**config.mk**
```make
export PLATFORM = ihp-sg13g2
export DESIGN_NAME = cpu_retire_align
export DESIGN_NICKNAME = d
export VERILOG_FILES = /design/src/rtl/cpu_retire_align.sv
export SDC_FILE = /design/constraint.sdc
export NUM_CORES = 1
export LEC_CHECK = 0
export ABC_AREA = 0
export BUFFER_PORTS_ARGS = -buffer_cell sg13g2_buf_2
export CORE_UTILIZATION = 37
export DETAILED_ROUTE_END_ITERATION = 16
export GPL_TIMING_DRIVEN = 0
export PLACE_DENSITY_LB_ADDON = 0.05
export SETUP_SLACK_MARGIN = 0.5
export SLEW_MARGIN = 40
export SYNTH_ARGS = -nofsm -noshare
export SYNTH_HDL_FRONTEND = slang
export SYNTH_SLANG_ARGS = --single-unit
```
**constraint.sdc**
```tcl
create_clock -name clk -period 1.6 [get_ports clk]
set_input_delay 0.08 -clock clk [delete_from_list [all_inputs] [get_ports clk]]
set_output_delay 0.08 -clock clk [all_outputs]
set_load 0.02 [all_outputs]
```
**src/rtl/cpu_retire_align.sv**
```systemverilog
// cpu_retire_align: in-order retire queue between the commit stage and the
// trace consumers. Commit records are queued in program order. A load waits
// for its (in-order) bus response, and then one complete record per
// instruction is emitted as a single-cycle pulse on the trc_* bus.
module cpu_retire_align #(
   parameter int DEPTH = 4,
   parameter int DCW   = 8
) (
   input  logic              clk,
   input  logic              rstn,
   input  logic              cmt_valid,
   output logic              cmt_ready,
   input  logic [31:0]       cmt_pc,
   input  logic [31:0]       cmt_inst,
   input  logic [1:0]        cmt_prv,
   input  logic              cmt_rd_wr,
   input  logic [4:0]        cmt_rd_addr,
   input  logic [31:0]       cmt_rd_data,
   input  logic              cmt_mem_req,
   input  logic              cmt_mem_wr,
   input  logic [31:0]       cmt_mem_addr,
   input  logic [3:0]        cmt_mem_byte,
   input  logic [31:0]       cmt_mem_wdata,
   input  logic              ld_rvalid,
   input  logic [31:0]       ld_rdata,
   input  logic [31:0]       ld_rd_data,
   output logic              trc_valid,
   output logic [31:0]       trc_pc,
   output logic [31:0]       trc_inst,
   output logic [31:0]       trc_rd_data,
   output logic [31:0]       trc_mem_addr,
   output logic [31:0]       trc_mem_rdata,
   output logic [31:0]       trc_mem_wdata,
   output logic [1:0]        trc_prv,
   output logic              trc_rd_wr,
   output logic              trc_mem_req,
   output logic              trc_mem_wr,
   output logic [4:0]        trc_rd_addr,
   output logic [3:0]        trc_mem_byte,
   output logic [DCW-1:0]    drop_cnt,
   output logic              resp_err
);

   localparam int AW = (DEPTH > 1) ? $clog2(DEPTH) : 1;
   localparam int CW = AW + 1;
   localparam logic [CW-1:0]  DEPTH_C  = CW'(DEPTH);
   localparam logic [CW-1:0]  CNT_ZERO = {CW{1'b0}};
   localparam logic [DCW-1:0] DROP_MAX = {DCW{1'b1}};

   typedef struct packed {
      logic [31:0] pc;
      logic [31:0] inst;
      logic [1:0]  prv;
      logic        rd_wr;
      logic [4:0]  rd_addr;
      logic [31:0] rd_data;
      logic        mem_req;
      logic        mem_wr;
      logic [31:0] mem_addr;
      logic [3:0]  mem_byte;
      logic [31:0] mem_wdata;
      logic [31:0] mem_rdata;
   } rec_t;

   // A record waits for a response only when it reads memory.
   function automatic logic rec_is_load(input rec_t r);
      return r.mem_req & ~r.mem_wr;
   endfunction

   // Queue storage; contents of unoccupied slots are never observed.
   rec_t             slot_q [DEPTH];
   logic [DEPTH-1:0] done_q;

   logic [AW-1:0]  head_q, head_d;
   logic [AW-1:0]  tail_q, tail_d;
   logic [AW-1:0]  lp_q, lp_d;
   logic [AW-1:0]  lp_next_s;
   logic [CW-1:0]  count_q, count_d;
   logic [CW-1:0]  pend_q, pend_d;
   logic [CW-1:0]  pend_left_s;
   logic [DCW-1:0] drop_cnt_q, drop_cnt_d;
   logic           resp_err_q, resp_err_d;

   logic           ready_s;
   logic           push_s;
   logic           pop_s;
   logic           drop_s;
   logic           cmt_load_s;
   logic           resp_take_s;
   logic           resp_orphan_s;
   rec_t           push_rec_s;
   rec_t           head_rec_s;
   rec_t           trc_d;
   rec_t           trc_q;
   logic           trc_valid_q;

   assign cmt_load_s    = cmt_mem_req & ~cmt_mem_wr;
   assign ready_s       = (count_q < DEPTH_C);
   assign push_s        = cmt_valid & ready_s;
   assign drop_s        = cmt_valid & ~ready_s;
   assign pop_s         = (count_q != CNT_ZERO) & done_q[head_q];
   assign resp_take_s   = ld_rvalid & (pend_q != CNT_ZERO);
   assign resp_orphan_s = ld_rvalid & (pend_q == CNT_ZERO);
   assign head_rec_s    = slot_q[head_q];

   // Build the record to push; loads start with no data, filled on response.
   always_comb begin
      push_rec_s           = '0;
      push_rec_s.pc        = cmt_pc;
      push_rec_s.inst      = cmt_inst;
      push_rec_s.prv       = cmt_prv;
      push_rec_s.rd_wr     = cmt_rd_wr;
      push_rec_s.rd_addr   = cmt_rd_addr;
      push_rec_s.rd_data   = cmt_load_s ? 32'h0000_0000 : cmt_rd_data;
      push_rec_s.mem_req   = cmt_mem_req;
      push_rec_s.mem_wr    = cmt_mem_wr;
      push_rec_s.mem_addr  = cmt_mem_addr;
      push_rec_s.mem_byte  = cmt_mem_byte;
      push_rec_s.mem_wdata = cmt_mem_wdata;
      push_rec_s.mem_rdata = 32'h0000_0000;
   end

   // Find the next incomplete load younger than lp among occupied slots.
   always_comb begin : lp_scan
      logic [AW-1:0] idx;
      logic [AW-1:0] off;
      logic          hit;
      logic          found;
      lp_next_s = lp_q;
      found     = 1'b0;
      idx       = lp_q;
      off       = {AW{1'b0}};
      hit       = 1'b0;
      for (int i = 1; i < DEPTH; i++) begin
         idx       = lp_q + AW'(i);
         off       = idx - head_q;
         hit       = ({1'b0, off} < count_q) & rec_is_load(slot_q[idx]) & ~done_q[idx];
         lp_next_s = (hit & ~found) ? idx : lp_next_s;
         found     = found | hit;
      end
   end

   // Pointer, occupancy and status next-state.
   always_comb begin
      head_d      = pop_s  ? head_q + AW'(1'b1) : head_q;
      tail_d      = push_s ? tail_q + AW'(1'b1) : tail_q;
      count_d     = count_q + CW'(push_s) - CW'(pop_s);
      pend_left_s = pend_q - CW'(resp_take_s);
      pend_d      = pend_left_s + CW'(push_s & cmt_load_s);
      if (resp_take_s && (pend_left_s != CNT_ZERO)) begin
         lp_d = lp_next_s;
      end else if (push_s && cmt_load_s && (pend_left_s == CNT_ZERO)) begin
         lp_d = tail_q;
      end else begin
         lp_d = lp_q;
      end
      if (drop_s && (drop_cnt_q != DROP_MAX)) begin
         drop_cnt_d = drop_cnt_q + DCW'(1'b1);
      end else begin
         drop_cnt_d = drop_cnt_q;
      end
      resp_err_d = resp_err_q | resp_orphan_s;
   end

   // Next trace record: head entry with a write to x0 reported as zero.
   always_comb begin
      trc_d = trc_q;
      if (pop_s) begin
         trc_d = head_rec_s;
         if (head_rec_s.rd_wr && (head_rec_s.rd_addr == 5'd0)) begin
            trc_d.rd_data = 32'h0000_0000;
         end else begin
            trc_d.rd_data = head_rec_s.rd_data;
         end
      end else begin
         trc_d = trc_q;
      end
   end

   // Queue slot writes: push at tail, load response completes slot at lp.
   always_ff @(posedge clk) begin
      if (push_s) begin
         slot_q[tail_q] <= push_rec_s;
         done_q[tail_q] <= ~cmt_load_s;
      end
      if (resp_take_s) begin
         slot_q[lp_q].mem_rdata <= ld_rdata;
         if (slot_q[lp_q].rd_wr) begin
            slot_q[lp_q].rd_data <= ld_rd_data;
         end
         done_q[lp_q] <= 1'b1;
      end
   end

   // Control state registers.
   always_ff @(posedge clk or negedge rstn) begin
      if (!rstn) begin
         head_q     <= {AW{1'b0}};
         tail_q     <= {AW{1'b0}};
         lp_q       <= {AW{1'b0}};
         count_q    <= {CW{1'b0}};
         pend_q     <= {CW{1'b0}};
         drop_cnt_q <= {DCW{1'b0}};
         resp_err_q <= 1'b0;
      end else begin
         head_q     <= head_d;
         tail_q     <= tail_d;
         lp_q       <= lp_d;
         count_q    <= count_d;
         pend_q     <= pend_d;
         drop_cnt_q <= drop_cnt_d;
         resp_err_q <= resp_err_d;
      end
   end

   // Trace output registers: one-cycle valid pulse, data held between pops.
   always_ff @(posedge clk or negedge rstn) begin
      if (!rstn) begin
         trc_valid_q <= 1'b0;
         trc_q       <= '0;
      end else begin
         trc_valid_q <= pop_s;
         trc_q       <= trc_d;
      end
   end

   assign cmt_ready     = ready_s;
   assign trc_valid     = trc_valid_q;
   assign trc_pc        = trc_q.pc;
   assign trc_inst      = trc_q.inst;
   assign trc_prv       = trc_q.prv;
   assign trc_rd_wr     = trc_q.rd_wr;
   assign trc_rd_addr   = trc_q.rd_addr;
   assign trc_rd_data   = trc_q.rd_data;
   assign trc_mem_req   = trc_q.mem_req;
   assign trc_mem_wr    = trc_q.mem_wr;
   assign trc_mem_addr  = trc_q.mem_addr;
   assign trc_mem_byte  = trc_q.mem_byte;
   assign trc_mem_wdata = trc_q.mem_wdata;
   assign trc_mem_rdata = trc_q.mem_rdata;
   assign drop_cnt      = drop_cnt_q;
   assign resp_err      = resp_err_q;

endmodule

```
# ---- Yosys cells after proc, flatten, opt, wreduce, memory -nomap -nowiden
# Memory sizes are Yosys's and may differ from the RTL's.
# Index checks and enable logic that the tools add are counted.
dict set report classes {
  n_addsub 13
  n_mul 0
  div_mod_pow 0
  magnitude_cmp 12
  eq_ne 2
  n_shift 0
  n_mux 29
  n_bitwise 32
  n_reduce_logical 15
}
# cell count
set op_table {}
lappend op_table {{two-way mux 32 bit} 2}
lappend op_table {{bitwise AND 1 bit} 18}
lappend op_table {{less-than comparator 2 x 3 -> 1 bit (second input constant)} 6}
lappend op_table {{two-way mux 1 bit} 13}
lappend op_table {{NOT 1 bit} 11}
lappend op_table {{two-way mux 2 bit} 5}
lappend op_table {{less-than comparator 2 x 3 -> 1 bit} 3}
lappend op_table {{nonzero test 3 bit} 3}
lappend op_table {{adder 8 x 1 -> 8 bit (second input constant)} 1}
lappend op_table {{binary-select mux 1 bit (select 2 bit)} 4}
lappend op_table {{two-way mux 4 bit} 2}
lappend op_table {{inequality test 8 bit (second input constant)} 1}
lappend op_table {{logical AND 1 bit} 7}
lappend op_table {{adder 2 x 1 -> 2 bit (second input constant)} 3}
lappend op_table {{adder 3 x 1 -> 3 bit} 2}
lappend op_table {{zero test 3 bit} 2}
lappend op_table {{subtractor 2 bit} 3}
lappend op_table {{subtractor 3 x 1 -> 3 bit} 2}
lappend op_table {{zero test 5 bit} 1}
lappend op_table {{adder 2 bit (second input constant)} 2}
lappend op_table {{bitwise mux 4 bit} 1}
lappend op_table {{demux 1 bit (select 2 bit)} 2}
lappend op_table {{>= comparator 2 x 1 -> 1 bit (second input constant)} 2}
lappend op_table {{inequality test 4 bit (second input constant)} 1}
lappend op_table {{5 further kinds} 6}
dict set report word_totals {
  register_bits 232
  latchBits 0
  ram_bits 824
  romBits 0
  in_bits 242
  out_inout_bits 217
  wordCells 125
  n_memories 1
}
# memory depth width rd rd_clocked_by_memory_dff write_ports line
set mem_list {}
lappend mem_list {slot_q 4 206 5 0 2 71} ;# rec_t slot_q [DEPTH];

# ---- Depth between registers and ports, before layout
# Gate-level depths: netlist of run 1.
# An unclocked memory read counts as a cell.
dict set report logic_depth {
  word_depth 11
  depth_mapped 10
  ltp_nobuf 7
}

# ---- Worst setup path before layout of run 1
# No wires, ideal clock.
dict set report synth_path {
  kind {register to register}
  start {reg head_q[0]}
  end {reg trc_q, in the netlist trc_inst[31]}
  setup_time_ns 0.122
  arrival_time_ns 1.254
  required_ns 1.478
  setup_slack_ns 0.224
  path_stages_with_launch 7
  path_buffers 4
  cell_sequence {dfrbpq_1 > buf_2 > buf_4 > buf_2 > buf_1 > mux4_1 > mux2_1}
}
dict set report synth_via {
  elab_chain_cells 3
}
# item line
set synth_rtl {}
lappend synth_rtl {{start, declared} 74} ;# logic [AW-1:0] head_q, head_d;
lappend synth_rtl {{start signal, assigned} 198} ;# head_q <= {AW{1'b0}};
lappend synth_rtl {{binary-select mux 1 bit (select 2 bit)} 101} ;# assign pop_s = (count_q != CNT_ZERO) & done_q[head_q];
lappend synth_rtl {{two-way mux 1 bit (implied by the code)} 101}
lappend synth_rtl {{bitwise AND 1 bit} 101}
lappend synth_rtl {{end signal, assigned} 223} ;# trc_q <= trc_d;
lappend synth_rtl {{end, declared} 94} ;# rec_t trc_q;
# Parallel ways exist; a longest one is shown, timed or not. The select of a mux whose other input is x is not followed.
# A chain may end at the register's enable or synchronous reset.

# ---- Worst setup path in the final report of run 1
dict set report layout_path {
  start {reg head_q[0]}
  end {reg trc_q, in the netlist trc_pc[19]}
}
# Same word-level chain as after synthesis.

==> parameters.txt, run 1 <==
Parameter                              Value

Worst setup path
  Critical Path Fanout Max ... 8
  R2r startpoint ... head_q[0]$_DFFE_PN0P_
  CP Class ... flop to flop
  Crit-path most repeated cell ... sg13g2_buf_16
  FF-to-FF path depth ... 13
  Setup slack of the worst register-to-register path ... about 0.012 ns
  Worst r2r dst ... trc_pc[19]$_DFFE_PN0P_
  Worst Path Required ... 1.90 ns
  Element type at the critical path end ... flop
  Cell breakdown of the critical path ... buf_8, buf_16, buf_16, buf_8, mux4_1, nand2b_1, buf_8, buf_16, buf_16, buf_16, buf_16, buf_16, mux2_1
  Worst path max stage delay ... 0.23 ns
  Element type at the critical path start ... flop
  Arr. time, crit path ... 1.89 ns
  Slowest cell on crit path ... sg13g2_mux4_1

Layout
  Area taken by multi-input logic gates ... 31100 µm²
  Number of nets in the final layout ... roughly 5700
  Layout cell share with drive strength beyond 1 ... 22.6%
  Layout overhead on the synthesized area ... 38.9%
  Fin area ... 118000 µm²
  Number of fill cells ... approximately 12000
  Number of cells in the finished layout apart from fillers ... between 5000 and 6000
  Final core utilization ... between 50% and 60%
  Antenna fix cells ... 0
  Area taken by flip-flops and latches ... 51700 µm²

Power
  Switching Fraction ... a little under a quarter
  Fraction of power consumed by combinational cells ... 35.8%
  Internal power ... 0.0993 W
  Pwr Density ... around 1100 nW/µm²
  Sequential Power Share ... roughly 45%
  NetSw ... about 0.03 W
  VDD IR max ... about 14 mV
  Clock power share ... 19.5%
  Leakage power ... 7920 nW

GRT
  Wire length of the first global-routing pass ... approximately 300000 µm
  Maximum number of pins on one net before global-route repair ... 17
  Global route overflow ... 0
  Total routing usage reported by global routing ... roughly a tenth
  Via count of the first global-routing pass ... 34578
  Number of antenna violations at the first check in global routing ... 6

Logic synthesis
  Number of distinct standard cells referenced by the synthesized netlist ... 32
  Combined area of all synthesized cells ... 85100 µm²
  Combinational family with the most area after synthesis ... multiplexers
  Mean instance size in the synthesized netlist ... roughly 25 µm²
  Gate count of the mapped netlist ... 3422
  Synth Warn # ... 1
  Simple-gate portion of the synthesized area ... 5.68%
  Xor/xnor share of the synthesized area ... 0.290%
  Portion of netlist area occupied by mux cells ... between 20% and 30%
  Complex-gate fraction of the synthesized area ... 4.96%
  Share of the yosys chip area belonging to registers ... 60.8%
  FF+latch count, synth ... 1056

Hold path
  Hold Path Depth ... 5
  End point of the worst hold path ... lp_q[0]$_DFFE_PN0P_
  Start point of the worst min-delay path ... ld_rvalid
  Worst hold-check path type ... input port to flop

Place
  Total of buffers placed on input and output ports ... about 450
  Instance area after placement ... about 98000 µm²
  Cell count after placement ... between 4000 and 5000
  GP Congestion ... 0.505
  HPWL after detailed placement ... 158000 µm

Detailed routing
  Final routed wirelength across all metal layers ... 211000 µm
  # DRC ... 0
  Router iterations before antenna repair ... 5
  First DRT Iteration DRCs ... ~1300
  Post-route ant nets ... 0
  Wirelength per Cell ... 38.4 µm
  Detailed-route vias per instance ... 5.81
  Via count ... 31942

Clocking
  Worst skew pair latency ... 0.42 ns
  Root Driver ... sg13g2_buf_16
  Clock tree from TritonCTS ... built
  H-tree levels ... 5
  Clock input transition at the sequential cells of the worst setup and hold paths ... 0.03 ns
  Number of buffers created by CTS ... 181
  Clock sink count ... around 1100
  Maximum clock insertion buffer count ... 4

Floorplanning
  I/O pin count ... 459
  Die width ... 515 µm
  Initial standard-cell utilization of the core ... a little under two fifths
  Die outline area ... 265000 µm²
  DIE HEIGHT ... 515 µm
  Area of the placeable core ... roughly 230000 µm²
  Number of core rows ... 126
  Tap Cells ... 0

Status
  Failing checks ... fanout limit
  Run status ... finished, violations left

STA
  Peak Freq ... roughly 630 MHz
  Max-slew violation total from the final report ... 0
  Largest clock skew in the final design ... about 0.017 ns
  Min Clock Period, post-route ... 1.59 ns
  Tightest Pin Transition ... around 0.40 ns
  Total count of hold-check failures in the final report ... 0
  Sum of negative setup slack ... 0 ns
  Pins over their fanout limit ... 1
  RSZ-0062 raised after global routing ... true
  Setup violators final ... 0
  Final-layout worst hold slack ... between 0.09 and 0.1 ns
  Slew headroom ... 84.1%
  Final period util ... 99.2%

Run
  Max cap viols ... 0
cell families (layout without fill, tap and decap cells):
| family | count (synthesis) | after routing |
|---|---|---|
| AOI/OAI and AO/OA | 458 | 458 |
| xor gates and xnor gates | 17 | 17 |
| buffers and inverters | 322 | 1569 |
| DFF | 1056 | 1056 |
| muxes | 949 | 949 |
| other | 1 | 828 |
| and+or+nand+nor | 619 | 619 |
layer usage:
| metal | share of wire, % | up-vias | wire length [µm] | GRT usage, % |
|---|---|---|---|---|
| Metal4 | 1.0 | 9 | 2150 | 0.0374 |
| Metal3 | 45 | 290 | 94200 | 16.4 |
| Metal2 | 54 | 14927 | 115000 | 24.5 |
| Metal5 | 0.034 | - | 71 | 0 |
| Metal1 | - | 16716 | - | - |
per-stage QoR:
| step | setup WS, ns | total power (W) |
|---|---|---|
| CTS | 0.00667 | 0.129 |
| global placement | -2.44 | 0.0945 |
| global route | -0.0986 | 0.135 |
| floorplan | 0.364 | 0.0839 |
| finish | 0.0122 | 0.130 |
| detailed placement | -1.20 | 0.0963 |
cells in the final DEF (no fill, tap or decap), drive strengths merged:
| master | instances |
|---|---|
| a21o | 8 |
| a21oi | 268 |
| a221oi | 4 |
| a22oi | 5 |
| and2 | 4 |
| and3 | 5 |
| and4 | 1 |
| buf | 1289 |
| dfrbpq | 1056 |
| dlygate4sd3 | 241 |
| inv | 39 |
| mux2 | 742 |
| mux4 | 207 |
| nand2 | 177 |
| nand2b | 10 |
| nand3 | 115 |
| nand4 | 7 |
| nor2 | 279 |
| nor2b | 11 |
| nor3 | 5 |
| nor4 | 1 |
| o21ai | 173 |
| or2 | 3 |
| or4 | 1 |
| tiehi | 828 |
| xnor2 | 12 |
| xor2 | 5 |
how the worst max path moves through the flow:
stage / start / depth (start not counted) / slack (ns) / to
floorplan: head_q[1]$_DFFE_PN0P_ / 8 / 0.36 / lp_q[1]$_DFFE_PN0P_
CTS: head_q[0]$_DFFE_PN0P_ / 11 / 0.007 / trc_rd_data[13]$_DFFE_PN0P_
detailed placement: head_q[1]$_DFFE_PN0P_ / 8 / -1.20 / trc_mem_rdata[0]$_DFFE_PN0P_
global route: head_q[0]$_DFFE_PN0P_ / 11 / -0.1 / trc_rd_data[30]$_DFFE_PN0P_
global placement: rstn / 1 / -2.44 / trc_rd_data[12]$_DFFE_PN0P_
finish: head_q[0]$_DFFE_PN0P_ / 13 / 0.01 / trc_pc[19]$_DFFE_PN0P_
power groups by stage:
stage | clock [W] | sequential, W | combinational, W
final | 0.0253 | 0.0580 | 0.0465
after global routing | 0.0266 | 0.0590 | 0.0497
after CTS | 0.0256 | 0.0581 | 0.0451
after detailed placement | 0 | 0.0583 | 0.0380
after global placement | 0 | 0.0583 | 0.0362
after floorplan | 0 | 0.0581 | 0.0259
what timing repair did:
item / in CTS / in global routing
endpoints found under the setup margin: 1174 / 1146
gates resized for setup: 476 / 408
hold endpoints to repair: 834 / 0
hold buffers: 241 / 0
pin swaps: 9 / 55
setup buffers: 56 / 37
worst max-delay path, delay by kind of cell (launching register included):
kind	cells	cell delay, ns
buffers and inverters	10	0.82
flip-flops	1	0.18
multiplexers	2	0.36
AND/OR/NAND/NOR	1	0.09
flip-flops by register name (all words and copies together) (netlist names):
register and cells:
count_q 3, done_q 4, drop_cnt 8, head_q 2, lp_q 2, pend_q 3
resp_err 1, slot_q 824, tail_q 2, trc_inst 32, trc_mem_addr 32, trc_mem_byte 4
trc_mem_rdata 32, trc_mem_req 1, trc_mem_wdata 32, trc_mem_wr 1, trc_pc 32, trc_prv 2
trc_rd_addr 5, trc_rd_data 32, trc_rd_wr 1, trc_valid 1
cell usage after synthesis (all sizes together):
master / count / area (µm²)
and4: 1 / 14.5
o21ai: 173 / 1570
a21oi: 268 / 2440
nor2b: 11 / 99.8
xnor2: 12 / 174
and3: 5 / 63.5
nand3: 115 / 1040
mux4: 207 / 7890
or4: 1 / 14.5
nor4: 1 / 10.9
inv: 39 / 216
and2: 4 / 36.3
mux2: 742 / 13500
a21o: 8 / 103
nand2: 177 / 1280
tiehi: 1 / 7.26
dfrbpq: 1056 / 51700
nand4: 7 / 76.2
nor3: 5 / 45.4
xor2: 5 / 72.6
buf: 283 / 2500
nand2b: 10 / 90.7
nor2: 279 / 2020
a221oi: 4 / 58.1
or2: 3 / 27.2
a22oi: 5 / 54.2
layout make-up:
class	count	area share, %
plain buffers	283	4.62
tie cells	828	5.09
inverters	39	0.197
repair buffers	1062	12.9
clock buffers	185	7.10
flip-flops and latches	1056	43.8
multi-input cells	2043	26.3
Note: power is estimated with default switching activity, not from simulation.
==> inputs of run 2 (changes only) <==
--- a/config.mk
+++ b/config.mk
@@ -7,6 +7,8 @@
 export LEC_CHECK = 0
 export ABC_AREA = 0
 export BUFFER_PORTS_ARGS = -buffer_cell sg13g2_buf_2
+export CELL_PAD_IN_SITES_DETAIL_PLACEMENT = 0
+export CELL_PAD_IN_SITES_GLOBAL_PLACEMENT = 1
 export CORE_UTILIZATION = 37
 export DETAILED_ROUTE_END_ITERATION = 16
 export GPL_TIMING_DRIVEN = 0
==> run 2 against run 1 <==
Against the previous run:
- the run ends with fanout limit, setup timing unresolved
- via count hardly changed
- sequential cell count stayed put
- clock power hardly changed
- cell count is 0.47% higher
- setup slack worse by 0.038 ns
- critical path depth is 2 lower
- first-iteration DRC count is 11% lower
- utilization is 0.35 points higher
- critical path type unchanged
- non-clock buffer count is 26 higher
- wire length is 0.97% higher
- highest routed layer unchanged
==> parameters.txt, run 2 (same netlist as run 1, synthesis figures left out) <==
Parameter                              Value

Power
  VDD IR max ... 13.0 mV
  Leakage power ... 7910 nW
  Pwr Density ... 1090 nW/µm²

Floorplanning
  DIE HEIGHT ... just over 500 µm
  Die width ... around 510 µm
  Initial standard-cell utilization of the core ... a little under two fifths
  Area of the placeable core ... 228000 µm²
  Tap Cells ... 0
  Number of core rows ... 126
  I/O pin count ... ~460
  Die outline area ... 265000 µm²

GRT
  Metal3 track demand over resource in global routing ... 16.3%
  Number of antenna violations at the first check in global routing ... 2
  Metal2 global-route usage ... 24.7%
  Via count of the first global-routing pass ... approximately 35000
  Global-route track usage on Metal4 ... less than 1%
  Most crowded layer after global routing ... Metal2
  Maximum number of pins on one net before global-route repair ... 17
  Wire length of the first global-routing pass ... between 200000 and 300000 µm
  Total routing usage reported by global routing ... 10.1%
  Global route overflow ... 0

Layout
  Number of fill cells ... 12034
  Antenna fix cells ... 0
  Layout overhead on the synthesized area ... 39.8%
  Area taken by flip-flops and latches ... 51700 µm²
  Number of nets in the final layout ... roughly 5800
  Layout cell share with drive strength beyond 1 ... 22.1%
  Area taken by multi-input logic gates ... 31000 µm²
  Commonest non-fill, non-tap cell in the layout ... sg13g2_dfrbpq_1
  Largest register FFs ... approximately 800
  Fin area ... 119000 µm²
  Most used cells in the layout excluding fill and tap cells ... sg13g2_dfrbpq_1 (1048), sg13g2_tiehi (828), sg13g2_mux2_1 (742)
  Final core utilization ... about 52%
  Register bank with the most flops ... slot_q

STA
  Slew headroom ... between 80% and 90%
  Final period util ... 102%
  Min Clock Period, post-route ... between 1.5 and 2 ns
  Tightest Pin Transition ... 0.346 ns
  Setup violators final ... 31
  Pins over their fanout limit ... 1
  Peak Freq ... 615 MHz
  Final-layout worst hold slack ... 0.0923 ns
  Post-route setup slack ... -0.0260 ns
  Total count of hold-check failures in the final report ... 0
  Largest clock skew in the final design ... 0.0165 ns
  Max-slew violation total from the final report ... 0
  RSZ-0062 raised after global routing ... true

Worst setup path
  Element type at the critical path end ... flop
  CP Class ... flop to flop
  Element type at the critical path start ... flop
  Worst path max stage delay ... 0.29 ns
  Number of cells on the critical path ... 11
  Worst Path Required ... 1.89 ns
  Crit-path most repeated cell ... sg13g2_buf_8
  FF-to-FF path depth ... 11
  Cell breakdown of the critical path ... buf_8, buf_16, buf_16, mux4_1, nor2_2, nand4_1, buf_8, buf_1, buf_8, nand2_1, o21ai_1
  Arr. time, crit path ... 1.92 ns
  Kind of cell adding the most delay to the critical path ... buffers and inverters
  Combined buffer and inverter count along the critical path ... 6
  Slowest cell on crit path ... sg13g2_nand4_1
  Critical Path Fanout Max ... 7

Place
  Total of buffers placed on input and output ports ... ~450
  GP Congestion ... 0.502
  Placement-stage worst setup slack ... -1.18 ns
  Instance area after placement ... 98300 µm²
  HPWL after detailed placement ... 160000 µm

Hold path
  Hold Path Depth ... 4
  Worst hold-check path type ... input port to flop

Clocking
  Maximum clock insertion buffer count ... 4
  Clock tree from TritonCTS ... built
  Root Driver ... sg13g2_buf_16
  H-tree levels ... 5
  Clock sink count ... 1056
  Number of buffers created by CTS ... roughly 180
  Worst skew pair latency ... roughly 0.42 ns
  Clock input transition at the sequential cells of the worst setup and hold paths ... 0.03 ns

Status
  Run status ... finished, violations left
  Failing checks ... fanout limit, setup timing

Detailed routing
  Post-route ant nets ... 0
  # DRC ... 0
  Wirelength per Cell ... roughly 39 µm
  Via count ... between 30000 and 40000
  Router iterations before antenna repair ... 4
  Final routed wirelength across all metal layers ... about 210000 µm
  Detailed-route vias per instance ... a little under 6
  First DRT Iteration DRCs ... 1177

Run
  Max cap viols ... 0
## run 2: cell types whose count changed in the layout (fill, tap and decap cells not counted), moves of 3 or more
cell	change
sg13g2_buf_8	+33
sg13g2_nor2_1	+31
sg13g2_nor2_2	-31
sg13g2_buf_2	-26
sg13g2_buf_1	+20
sg13g2_buf_4	-8
sg13g2_a21oi_1	-7
sg13g2_a21oi_2	+7
sg13g2_buf_16	+7
sg13g2_nand2_1	+3
sg13g2_nand2_2	-3
## run 2: repair_timing
action | CTS | global route
endpoints found under the hold margin | 829 | 0
gates resized for setup | 541 | 373
pin swaps | 22 | 50
setup buffers | 46 | 73
hold buffers | 241 | 0
endpoints found under the setup margin | 1092 | 1119
## run 2: path summary, 6_finish.rpt
kind / to / slack [ns] / start
hold / removal: count_q[2]$_DFF_PN0_ / 0.09 / cmt_valid
setup reg to reg: trc_rd_data[31]$_DFFE_PN0P_ / -0.03 / head_q[0]$_DFFE_PN0P_
max in group asynchronous: trc_mem_addr[18]$_DFFE_PN0P_ / 0.19 / rstn
min in group asynchronous: trc_rd_data[17]$_DFFE_PN0P_ / 0.37 / rstn
hold reg to reg: trc_rd_data[2]$_DFFE_PN0P_ / 0.28 / trc_rd_data[2]$_DFFE_PN0P_
setup / recovery: trc_rd_data[31]$_DFFE_PN0P_ / -0.03 / head_q[0]$_DFFE_PN0P_
## run 2: final cells by class
type / count / area share (%)
multi-input cells: 2043 / 26.1
inverters: 39 / 0.189
tie cells: 828 / 5.05
repair buffers: 1088 / 13.2
plain buffers: 283 / 4.91
flip-flops and latches: 1056 / 43.5
clock buffers: 185 / 7.05
## run 2: power by group
part           total [W]  internal, W  switching [W]
sequential        0.0580       0.0537        0.00424
combinational     0.0462       0.0284         0.0178
clock             0.0254       0.0168        0.00857
total              0.130       0.0990         0.0306
## run 2: worst register-to-register path, stage delays in order, from the launching register on
cell	delay (ns)
sg13g2_dfrbpq_2	0.19
sg13g2_buf_8	0.08
sg13g2_buf_16	0.07
sg13g2_buf_16	0.08
sg13g2_mux4_1	0.25
sg13g2_nor2_2	0.09
sg13g2_nand4_1	0.29
sg13g2_buf_8	0.19
sg13g2_buf_1	0.10
sg13g2_buf_8	0.08
sg13g2_nand2_1	0.03
sg13g2_o21ai_1	0.06
## run 2: layer usage
layer   part of all wire [%]  vias up  routed length, µm
Metal5                 0.027        -                 58
Metal4                  0.68        6               1450
Metal3                    44      208              94800
Metal2                    55    14938             117000
Metal1                     -    16786                  -
## run 2: per-stage QoR
step,power (W),std cells,TNS [ns]
finish,0.130,5522,-0.404
global route,0.135,5522,-4.12
CTS,0.128,5449,-1.07
detailed placement,0.0964,4977,-370.94
global placement,0.0946,4703,-596.58
floorplan,0.0839,4249,0
